==> src/rtl/pipe_stage_reg_if.sv <==
// Valid/ready channel carrying a control bundle and a data bundle between two pipeline stages.
// The master drives the bundle and valid; the slave drives ready.
interface pipe_stage_reg_if #(
    parameter int CTRL_W = 8,
    parameter int DATA_W = 101
);
    logic              valid;
    logic              ready;
    logic [CTRL_W-1:0] ctrl;
    logic [DATA_W-1:0] data;

    modport master (output valid, output ctrl, output data, input ready);
    modport slave  (input valid, input ctrl, input data, output ready);
endinterface

==> src/rtl/pipe_stage_reg.sv <==
// Inter-stage pipeline register with a 2-entry skid buffer: registered ready, full throughput,
// flush to bubble, and control bits forced to zero whenever no valid bundle is held.
module pipe_stage_reg #(
    parameter int CTRL_W = 8,
    parameter int DATA_W = 101
) (
    input  logic                    clk,
    input  logic                    reset,
    input  logic                    flush,
    pipe_stage_reg_if.slave         upstream,
    pipe_stage_reg_if.master        downstream,
    output logic [1:0]              occupancy
);
    typedef enum logic [1:0] {
        EMPTY = 2'd0,
        ONE   = 2'd1,
        FULL  = 2'd2
    } state_t;

    state_t state;
    state_t state_next;

    logic [CTRL_W-1:0] main_ctrl_p0;
    logic [DATA_W-1:0] main_data_p0;
    logic [CTRL_W-1:0] skid_ctrl_p0;
    logic [DATA_W-1:0] skid_data_p0;

    logic acc;
    logic fire;

    // Handshake terms depend only on the state register, never on each other combinationally.
    assign acc  = upstream.valid & (state != FULL);
    assign fire = (state != EMPTY) & downstream.ready;

    always_ff @(posedge clk) begin
        if (reset) begin
            state <= EMPTY;
        end else begin
            state <= state_next;
        end
    end

    always_comb begin
        state_next = state;
        if (flush) begin
            state_next = EMPTY;
        end else begin
            case (state)
                EMPTY:   if (acc) state_next = ONE;
                ONE: begin
                    if (acc && !fire)      state_next = FULL;
                    else if (!acc && fire) state_next = EMPTY;
                end
                FULL:    if (fire) state_next = ONE;
                default: state_next = EMPTY;
            endcase
        end
    end

    always_comb begin
        upstream.ready   = (state != FULL);
        downstream.valid = (state != EMPTY);
        occupancy        = state;
    end

    assign downstream.ctrl = main_ctrl_p0;
    assign downstream.data = main_data_p0;

    // Main register feeds the outputs; skid catches the bundle that arrives while the output stalls.
    always_ff @(posedge clk) begin
        if (reset) begin
            main_ctrl_p0 <= '0;
            main_data_p0 <= '0;
            skid_ctrl_p0 <= '0;
            skid_data_p0 <= '0;
        end else if (flush) begin
            main_ctrl_p0 <= '0;
        end else begin
            case (state)
                EMPTY: begin
                    if (acc) begin
                        main_ctrl_p0 <= upstream.ctrl;
                        main_data_p0 <= upstream.data;
                    end
                end
                ONE: begin
                    if (acc && fire) begin
                        main_ctrl_p0 <= upstream.ctrl;
                        main_data_p0 <= upstream.data;
                    end else if (acc) begin
                        skid_ctrl_p0 <= upstream.ctrl;
                        skid_data_p0 <= upstream.data;
                    end else if (fire) begin
                        main_ctrl_p0 <= '0;
                    end
                end
                FULL: begin
                    if (fire) begin
                        main_ctrl_p0 <= skid_ctrl_p0;
                        main_data_p0 <= skid_data_p0;
                    end
                end
                default: ;
            endcase
        end
    end
endmodule

==> src/flat_wrapper.sv <==
// flat-port wrapper written by rule: the top's interface ports become plain ports
module pipe_stage_reg_flat 
#(
    parameter int CTRL_W = 8,
    parameter int DATA_W = 101
)
  (clk, reset, flush, occupancy, upstream_valid, upstream_ctrl, upstream_data, upstream_ready, downstream_valid, downstream_ctrl, downstream_data, downstream_ready);
  pipe_stage_reg_if #(.CTRL_W(CTRL_W), .DATA_W(DATA_W)) upstream_i ();
  pipe_stage_reg_if #(.CTRL_W(CTRL_W), .DATA_W(DATA_W)) downstream_i ();
  input  logic clk;
  input  logic reset;
  input  logic flush;
  output logic [1:0] occupancy;
  input wire logic [$bits(upstream_i.valid)-1:0] upstream_valid;
  input wire logic [$bits(upstream_i.ctrl)-1:0] upstream_ctrl;
  input wire logic [$bits(upstream_i.data)-1:0] upstream_data;
  output wire logic [$bits(upstream_i.ready)-1:0] upstream_ready;
  output wire logic [$bits(downstream_i.valid)-1:0] downstream_valid;
  output wire logic [$bits(downstream_i.ctrl)-1:0] downstream_ctrl;
  output wire logic [$bits(downstream_i.data)-1:0] downstream_data;
  input wire logic [$bits(downstream_i.ready)-1:0] downstream_ready;
  assign upstream_i.valid = upstream_valid;
  assign upstream_i.ctrl = upstream_ctrl;
  assign upstream_i.data = upstream_data;
  assign upstream_ready = upstream_i.ready;
  assign downstream_valid = downstream_i.valid;
  assign downstream_ctrl = downstream_i.ctrl;
  assign downstream_data = downstream_i.data;
  assign downstream_i.ready = downstream_ready;
  pipe_stage_reg #(.CTRL_W(CTRL_W), .DATA_W(DATA_W)) u_core (.clk(clk), .reset(reset), .flush(flush), .upstream(upstream_i), .downstream(downstream_i), .occupancy(occupancy));
endmodule
==> config.mk <==
export PLATFORM = asap7
export DESIGN_NAME = pipe_stage_reg_flat
export DESIGN_NICKNAME = d
export VERILOG_FILES = /design/src/rtl/pipe_stage_reg_if.sv /design/src/rtl/pipe_stage_reg.sv /design/src/flat_wrapper.sv
export SDC_FILE = /design/constraint.sdc
export NUM_CORES = 1
export LEC_CHECK = 0
export BUFFER_PORTS_ARGS = -buffer_cell BUFx3_ASAP7_75t_R
export CAP_MARGIN = 20
export CORE_UTILIZATION = 46
export CORNER = WC
export DETAILED_ROUTE_END_ITERATION = 6
export PLACE_DENSITY = 0.74
export SYNTH_ARGS = -nofsm -noshare
export SYNTH_HDL_FRONTEND = slang
export SYNTH_SLANG_ARGS = --single-unit
==> constraint.sdc <==
# times in ps, capacitances in fF
create_clock -name clk -period 541 [get_ports clk]
set_input_delay 108.2 -clock clk [delete_from_list [all_inputs] [get_ports clk]]
set_output_delay 108.2 -clock clk [all_outputs]
set_load 2 [all_outputs]
==> results of run 1 <==
==> sequential cells by signal, summed over array words and instances, names as in the netlist <==
signal and cells:
u_core.downstream.ctrl 8, u_core.downstream.data 101, u_core.occupancy 2, u_core.skid_ctrl_p0 8
u_core.skid_data_p0 101
==> worst register-to-register path, stage delays in order (launching register included) <==
cell      delay [ps]
DFFHQNx3         131
OR2x2             54
OR3x1             67
BUFx6f            55
NAND2x1          100
OA211x2           47
==> kinds of logic (layout without fill, tap and decap cells) <==
group | Yosys count | in the layout | share of synthesized area [%]
AO/OA/AOI/OAI | 537 | 537 | 37.3
AND/OR/NAND/NOR | 144 | 144 | 7.62
buffers and inverters | 458 | 628 | 16.9
flip-flops | 220 | 220 | 38.1
==> cells in the mapped netlist (all sizes together), types with 8 or more instances <==
cell / count / area share, %
INV: 215 / 5.6
DFFHQN: 220 / 38
OAI21: 8 / 0.55
BUF: 243 / 11
AOI211: 101 / 11
AND3: 9 / 0.47
NAND2: 114 / 5.9
OA211: 213 / 15
AO21: 202 / 11
OR4: 14 / 0.85
AOI21: 8 / 0.55
==> through the flow <==
stage	setup WS, ps	std cells	hold slack [ps]	power, mW
3_3_place_gp	79.6	1514	80.7	0.541
6_report	23.9	1669	13.0	0.880
5_1_grt	1.53	1669	0.174	0.904
2_1_floorplan	124	1359	75.6	0.506
4_1_cts	7.93	1567	2.86	0.873
3_5_place_dp	69.3	1514	78.8	0.542
==> per-layer routing <==
layer  vias to the layer above  track usage (%)  routed length [microns]
M7                           -                0                        0
M6                           0                0                        0
M5                           0             3.22                      151
M4                         179             2.75                      333
M3                         767             17.9                     1750
M2                        6519             22.4                     1410
M1                        4830                -                        -
==> repair_timing <==
item                                    in CTS  in global routing
endpoints found under the setup margin       3                  3
gates resized for setup                      2                  3
endpoints found under the hold margin        1                102
hold buffers                                 1                102
==> power by group <==
group,internal (mW),switching [mW]
clock network,0.202,0.139
logic,0.0665,0.0622
registers,0.399,0.00901
total,0.667,0.210
==> worst max-delay path by stage <==
| stage | end | start |
|---|---|---|
| after floorplan | u_core.skid_data_p0[42] | upstream_valid |
| after global placement | u_core.downstream.ctrl[5] | u_core.occupancy[1] |
| after detailed placement | u_core.downstream.ctrl[2] | u_core.occupancy[1] |
| after CTS | occupancy[0] | u_core.occupancy[0] |
| after global routing | occupancy[1] | u_core.occupancy[1] |
| final | occupancy[1] | u_core.occupancy[1] |
==> area by class of cell <==
cell class | instances | area share [%]
timing repair buffer | 361 | 16.1
inverter | 215 | 4.98
tap | 140 | 2.13
sequential | 220 | 33.5
multi-input combinational | 681 | 39.4
clock buffer | 52 | 3.97
==> impl_results.md, run 1 <==
* Gr usage total at 9.45%
* Share of layout cells above drive strength 1 at 41.8%
* Initial DRT Pass Iterations at 4
* Avg Cell Area, Syn at between 0.1 and 0.15 sq um
* Commonest non-fill, non-tap cell in the layout: BUFx3
* Clock Sinks at 220
* WL/cell at 2.19 microns
* ANT cells at 0
* # DRC at 0
* Vias/cell at 7.37
* Worst Hold Depth at 2
* Peak supply drop at 0.00153 V
* Initial core utilization at between 40% and 50%
* Crit. End Element: output pin
* Slew @ Worst Pin at between 300 and 400 ps
* Die width at 21.1 microns
* Area of the die at ~450 sq um
* Storage cell area at approximately 64 sq um
* Fmax at 1930 MHz
* Post-DP Area at 177 sq um
* Pwr Density at between 4000 and 5000 mW/mm^2
* Number of global-route vias before repair at around 11,000
* Largest net degree at the start of global routing at 99
* Clock buffer count from CTS at 28
* Rows at 70
* Setup crit start kind: register
* Ys async rst share at 0%
* Yosys warns at 1
* Final nets at about 1,600
* Clk pin slew, worst setup/hold paths at approximately 24 ps
* Worst Path Arrival at ~410 ps
* Core area at 360 sq um
* Worst rel slew slack at under 10%
* Fin crit share at 95.6%
* Cell chain of the critical path: INVx4, BUFx3, BUFx3
* Leakage at roughly 2500 nW
* Clk Latency, worst-skew pair at around 150 ps
* Die H at about 21 microns
* Final Hold Fails at 0
* Final worst path period need at 517 ps
* Worst path most repeated cell: BUFx3
* Clock root buffer: BUFx4
* Mapped Nets at 1,473
* Worst R2R Start: u_core.occupancy[0]
* Syn Inst Count at 1,359
* Total I/O pin count at between 200 and 250
* Fillers at 1,746
* Crit Path Max Fanout at 20
* Post-layout util at 53.2%
* First-pass GRT wire length at between 5000 and 6000 microns
* Setup TNS at 0 ps
* Worst Reg-to-Reg Cells at 5
* Ys flop type: DFFHQNx1
* Final WL at around 3600 microns
* Area of the multi-input gates at about 76 sq um
* Post-CTS setup repair buffer count at 0
* PortBufs at 226
* Worst stage delay on the critical path at between 100 and 150 ps
* Clk_skew at 10.8 ps
* Distinct cells, synth at 25
* P&R area growth vs syn at 14.1%
* Number of cells on the critical path at 3
* Hold Path Sink: u_core.skid_data_p0[62]
* Crit-path leading delay family: buffers and inverters
* Gr ovfl total at 0
* Max Buffers Root-to-Sink at 3
* Cell Area, Synth at 168 sq um
* Worst hold path type: in2reg
* Antenna Nets Post-Route at 0
* Hpwl dp at 2310 microns
* Post-synthesis sequential area ratio at approximately two fifths
* DR vias at about 12,000
* Initial drt markers at around 320
* Finished Cell Area at roughly 190 sq um
* Slowest cell on crit path: DFFHQNx2
* Hold Startpoint: upstream_data[62]
* Max cap viols at 0
* End of the worst register-to-register path: u_core.skid_data_p0[47]
* Unrepaired setup endpoints after global routing: false
* Status: finished clean
* Critical Setup Path Class: reg2out
* Most frequent cells in the layout: BUFx3 (232), DFFHQNx1 (218), OA211x2 (213), INVx1 (211), AO21x1 (202)
* Gpl congestion at approximately 0.56
* Bufs and invs on worst path at 3
* Max Slew Vio Count at 0
* Synth Register Bits at 220
* Worst path required time at around 430 ps
* Final setup viols at 0
* R2R Setup Slk at 64 ps
* CTS H-tree depth at 1
* CTS tree: done
Power figures use the tool's default switching activity.
==> inputs of run 2 (changes only) <==
Settings changed: CTS_BUF_LIST set to BUFx4_ASAP7_75t_R BUFx8_ASAP7_75t_R BUFx16f_ASAP7_75t_R.
==> impl_results.md, run 2 (synthesis results as in run 1) <==
* Worst rel slew slack at 3.26% (-0.37 points)
* Clock root buffer: BUFx4
* Setup TNS at 0 ps (unchanged)
* Final worst path period need at 517 ps (-0.176 ps)
* CP startpoint: u_core.occupancy[1]
* Worst R2R Start: u_core.occupancy[0]
* Final setup viols at 0 (unchanged)
* Sw Ratio at 23.6% (-0.27 points)
* Final Hold Fails at 0 (unchanged)
* Initial DRT Pass Iterations at 4 (unchanged)
* Max cap viols at 0 (unchanged)
* Worst path required time at 433 ps (about the same)
* Largest net degree at the start of global routing at 99 (unchanged)
* Crit-path leading delay family: buffers and inverters
* Share of layout cells above drive strength 1 at 41.5% (-0.31 points)
* CTS tree: done
* First-pass GRT wire length at 5640 microns (about the same)
* Leakage at 2540 nW (-0.21%)
* Initial core utilization at 46.7% (unchanged)
* Bufs and invs on worst path at 3 (unchanged)
* Vias/cell at 7.36 (about the same)
* Post-DP Area at 177 sq um (unchanged)
* Clk Latency, worst-skew pair at 146 ps (about the same)
* Fin crit share at 95.6% (about the same)
* Max Buffers Root-to-Sink at 3 (unchanged)
* Max Slew Vio Count at 0 (unchanged)
* Switching power at 208 uW (-1.1%)
* DR vias at 12,200 (-0.54%)
* Core area at 360 sq um (unchanged)
* Die H at 21.1 microns (unchanged)
* Gpl congestion at 0.558 (unchanged)
* Worst hold path type: in2reg
* Slew @ Worst Pin at 310 ps (+1.19 ps)
* Share of power burned in the clock network at 38.9% (about the same)
* CTS H-tree depth at 1 (unchanged)
* Number of global-route vias before repair at 10,900 (-0.16%)
* Cell chain of the critical path: INVx4, BUFx3, BUFx3
* Peak supply drop at 0.00152 V (-0.14%)
* Total I/O pin count at 227 (unchanged)
* Clk_skew at 12.0 ps (+1.18 ps)
* Status: finished clean
* Internal power at 670 uW (+0.37%)
* Worst Reg-to-Reg Cells at 5 (unchanged)
* Gr usage total at 9.45% (about the same)
* Setup crit start kind: register
* Gate power share at 14.7% (about the same)
* Unrepaired setup endpoints after global routing: false
* Initial drt markers at 321 (-0.31%)
* Clock buffer count from CTS at 28 (unchanged)
* Slowest cell on crit path: DFFHQNx2
* Crit Path Max Fanout at 20 (unchanged)
* Most frequent cells in the layout: BUFx3 (232), DFFHQNx1 (218), OA211x2 (213), INVx1 (211), AO21x1 (202)
* Pre-CTS setup slack at 69.3 ps (unchanged)
* Worst path most repeated cell: BUFx3
* Worst stage delay on the critical path at 123 ps (about the same)
* # DRC at 0 (unchanged)
* ANT cells at 0 (unchanged)
* P&R area growth vs syn at 13.8%
* Finished Cell Area at 191 sq um (-0.26%)
* End of the worst register-to-register path: u_core.skid_data_p0[47]
* Hpwl dp at 2310 microns (unchanged)
* Crit path to: occupancy[1]
* Pwr Density at 4600 mW/mm^2 (+0.27%)
* Die width at 21.1 microns (unchanged)
* Critical Setup Path Class: reg2out
* Area of the die at 446 sq um (unchanged)
* Fillers at 1,740 (-0.34%)
* Worst Path Arrival at 409 ps (about the same)
* PortBufs at 226 (unchanged)
* Post-Route Hold Slack at 13.8 ps (+0.832 ps)
* Final nets at 1,613 (-0.49%)
* Clock Sinks at 220 (unchanged)
* Number of cells on the critical path at 3 (unchanged)
* Final WS setup at 24.0 ps (+0.176 ps)
* R2R Setup Slk at 70 ps (+6 ps)
* WL/cell at 2.19 microns (+0.37%)
* Sequential share of power at 46.4% (about the same)
* Gr ovfl total at 0 (unchanged)
* Crit. End Element: output pin
* Rows at 70 (unchanged)
* Final WL at 3640 microns (-0.11%)
* Clk pin slew, worst setup/hold paths at 23 ps (about the same)
* Antenna Nets Post-Route at 0 (unchanged)
* Commonest non-fill, non-tap cell in the layout: BUFx3
* Fmax at 1930 MHz (about the same)
-- run 2: stage by stage --
step	std cells	utilization, %	total power, mW
after detailed placement	1514	49.0	0.542
final	1661	53.1	0.880
after CTS	1566	51.2	0.875
after global routing	1661	53.1	0.905
after global placement	1514	49.0	0.541
after floorplan	1359	-	0.506
-- run 2: layout make-up --
class                           count  area (sq um)  share of cell area, %
Sequential cell                   220          64.2                   33.5
Clock inverter                      5         0.292                  0.152
Inverter                          215          9.55                   4.99
Tap cell                          140          4.08                   2.13
Timing Repair Buffer              353          30.2                   15.8
Multi-Input combinational cell    681          75.6                   39.5
Clock buffer                       47          7.42                   3.88
-- run 2: worst reg2reg max path: cells and delay by family, from the launching register on --
| family | cells | stage delay (ps) |
|---|---|---|
| AOI/OAI and AO/OA | 1 | 47 |
| DFF | 1 | 131 |
| and+or+nand+nor | 3 | 213 |
| buffers and inverters | 1 | 58 |
-- run 2: metal layers --
layer	track usage [%]	wire, microns	vias up
M1	-	-	4814
M2	22.4	1390	6451
M3	17.9	1760	787
M4	2.71	337	177
M5	3.27	156	0
M6	0	0	0
M7	0	0	-
-- run 2: power by group through the flow --
stage                     sequential (mW)  clock (mW)  combinational (mW)
final                               0.408       0.342               0.130
after global routing                0.409       0.360               0.136
after CTS                           0.408       0.346               0.121
after detailed placement            0.421           0               0.121
after global placement              0.421           0               0.120
after floorplan                     0.419           0              0.0861
-- run 2: worst min path at each step --
stage	cells past startpoint	slack, ps	start	endpoint
finish	2	14	upstream_data[75]	u_core.skid_data_p0[75]
global route	2	0.1	upstream_data[56]	u_core.skid_data_p0[56]
CTS	3	0.06	downstream_ready	u_core.occupancy[1]
detailed placement	1	79	u_core.downstream.ctrl[6]	u_core.downstream.ctrl[6]
global placement	1	81	u_core.downstream.ctrl[6]	u_core.downstream.ctrl[6]
floorplan	1	76	u_core.downstream.ctrl[6]	u_core.downstream.ctrl[6]
-- run 2: what timing repair did --
item,CTS,global route
resized for setup,2,3
pin swaps,0,0
setup buffers,0,0
hold buffers,0,95
endpoints found under the hold margin,0,95
setup endpoints to repair,3,3
==> inputs of run 3 (changes only) <==
Settings changed: CORE_UTILIZATION 46 to 57, PLACE_DENSITY 0.74 to 0.87.
==> impl_results.md, run 3 (synthesis results as in run 1) <==
* Status: finished clean
* PortBufs at 226 (unchanged)
* Fmax at 1900 MHz (-1.6%)
* P&R area growth vs syn at 9.51%
* Setup crit start kind: register
* Final WS setup at 15.5 ps (-8.50 ps)
* Clock buffer count from CTS at 27 (-3.6%)
* Final Hold Fails at 0 (unchanged)
* Bufs and invs on worst path at 2 (-1)
* Pre-CTS setup slack at 75.1 ps (+5.80 ps)
* Non-Filler Instances at 1,552 (-6.6%)
* Commonest non-fill, non-tap cell in the layout: BUFx3
* # DRC at 0 (unchanged)
* Hold Startpoint: downstream_ready
* CTS tree: done
* Worst stage delay on the critical path at 128 ps (+5 ps)
* WL/cell at 2.27 microns (+3.4%)
* Die H at 19.2 microns (-9.2%)
* WL M2 at 1210 microns (-13%)
* Final nets at 1,521 (-5.7%)
* Share of layout cells above drive strength 1 at 37.6% (-3.9 points)
* Hpwl dp at 2270 microns (-1.6%)
* Initial DRT Pass Iterations at 4 (unchanged)
* Unrepaired setup endpoints after global routing: false
* Leakage at 2460 nW (-3.4%)
* Max Slew Vio Count at 0 (unchanged)
* Peak supply drop at 0.00223 V (+47%)
* Post-Route Hold Slack at 10.7 ps (-3.12 ps)
* CP startpoint: u_core.occupancy[0]
* CTS H-tree depth at 1 (unchanged)
* Fin crit share at 97.1% (+1.6 points)
* Max cap viols at 0 (unchanged)
* Worst R2R Start: u_core.occupancy[1]
* First-pass GRT wire length at 5520 microns (-2.3%)
* Gr usage total at 11.2% (+1.8 points)
* Gpl congestion at 0.540 (-3.3%)
* Initial drt markers at 297 (-7.5%)
* Crit Path Max Fanout at 54 (+170%)
* Crit-path leading delay family: flip-flops
* Clock Sinks at 220 (unchanged)
* Gr ovfl total at 0 (unchanged)
* Area of the die at 368 sq um (-18%)
* ANT cells at 0 (unchanged)
* Rows at 63 (-10%)
* Tot Pwr at 865 uW (-1.7%)
* Core area at 291 sq um (-19%)
* Number of global-route vias before repair at 11,300 (+3.2%)
* Critical Setup Path Class: reg2out
* Total I/O pin count at 227 (unchanged)
* Setup TNS at 0 ps (unchanged)
* Clk Latency, worst-skew pair at 143 ps (-3 ps)
* Final worst path period need at 525 ps (+8.50 ps)
* Clk pin slew, worst setup/hold paths at 23 ps (about the same)
* Slew @ Worst Pin at 270 ps (-39.5 ps)
* Worst path required time at 433 ps (about the same)
* Worst rel slew slack at 15.6% (+12 points)
* Die width at 19.2 microns (-9.2%)
* Fillers at 1,361 (-22%)
* Largest net degree at the start of global routing at 67 (-32%)
* Initial core utilization at 57.8% (+11 points)
* Cell chain of the critical path: BUFx6f, NAND2x1, BUFx3
* M4 Wirelength at 443 microns (+31%)
* Max Buffers Root-to-Sink at 3 (unchanged)
* Clk_skew at 11.2 ps (-0.837 ps)
* Crit. End Element: output pin
* Slowest cell on crit path: DFFHQNx3
* Final WL at 3520 microns (-3.3%)
* Most frequent cells in the layout: BUFx3 (234), DFFHQNx1 (218), OA211x2 (213), INVx1 (211), AO21x1 (202)
* M3 wire len at 1720 microns (-2.3%)
* Vias/cell at 7.81 (+6.1%)
* Worst hold path type: in2reg
* Clock root buffer: BUFx4
* Antenna Nets Post-Route at 0 (unchanged)
* Placed insts at 1,499 (-0.99%)
* DR vias at 12,100 (-0.83%)
* Worst Path Arrival at 417 ps (+9 ps)
* Final setup viols at 0 (unchanged)
* Pwr Density at 4700 mW/mm^2 (+2.1%)
## run 3: cell types whose count changed in the layout (fill, tap and decap cells not counted), moves of 2 or more
| cell | change |
|---|---|
| BUFx6f | +2 |
| INVx2 | -4 |
| BUFx3 | +2 |
| BUFx4 | -2 |
| BUFx5 | -6 |
| BUFx2 | -91 |
## run 3: final timing paths
kind / endpoint / slack (ps) / depth (start not counted)
setup / recovery: downstream_valid / 16 / 3
hold / removal: u_core.occupancy[1] / 11 / 3
setup reg to reg: u_core.skid_data_p0[53] / 68 / 7
hold reg to reg: u_core.downstream.ctrl[6] / 86 / 1
## run 3: area by class of cell
| type | instances | area [sq um] | share of cell area [%] |
|---|---|---|---|
| Timing Repair Buffer | 262 | 23.6 | 12.8 |
| Multi-Input combinational cell | 681 | 75.6 | 41.0 |
| Clock inverter | 3 | 0.233 | 0.127 |
| Tap cell | 126 | 3.67 | 1.99 |
| Sequential cell | 220 | 64.2 | 34.9 |
| Clock buffer | 45 | 7.29 | 3.96 |
| Inverter | 215 | 9.55 | 5.18 |
## run 3: stage by stage
| step | utilization, % | instance area (sq um) |
|---|---|---|
| finish | 63.3 | 184 |
| global placement | 60.5 | 176 |
| detailed placement | 60.5 | 176 |
| global route | 63.3 | 184 |
| floorplan | - | 168 |
| CTS | 63.1 | 184 |
## run 3: timing repair
item,in CTS,in global routing
hold buffers,0,0
setup buffers,1,3
cloned,0,1
setup endpoints to repair,2,2
gates resized for setup,7,0
## run 3: routing by layer
metal	vias to the layer above	track usage (%)	share of wire [%]
M3	926	23.0	49
M5	2	2.99	4.4
M7	-	0	0
M4	178	3.27	13
M1	4627	-	-
M6	0	0	0
M2	6395	25.5	34
## run 3: power breakdown
part | internal (mW) | switching, mW | leakage [nW] | total, mW
clock network | 0.202 | 0.134 | 139 | 0.336
registers | 0.399 | 0.00903 | 571 | 0.408
logic | 0.0594 | 0.0595 | 1750 | 0.121
total | 0.660 | 0.203 | 2460 | 0.865
## run 3: tightest hold or removal path, stage by stage
cell and delay [ps]:
BUFx3 25, INVx1 16, AND4x1 23
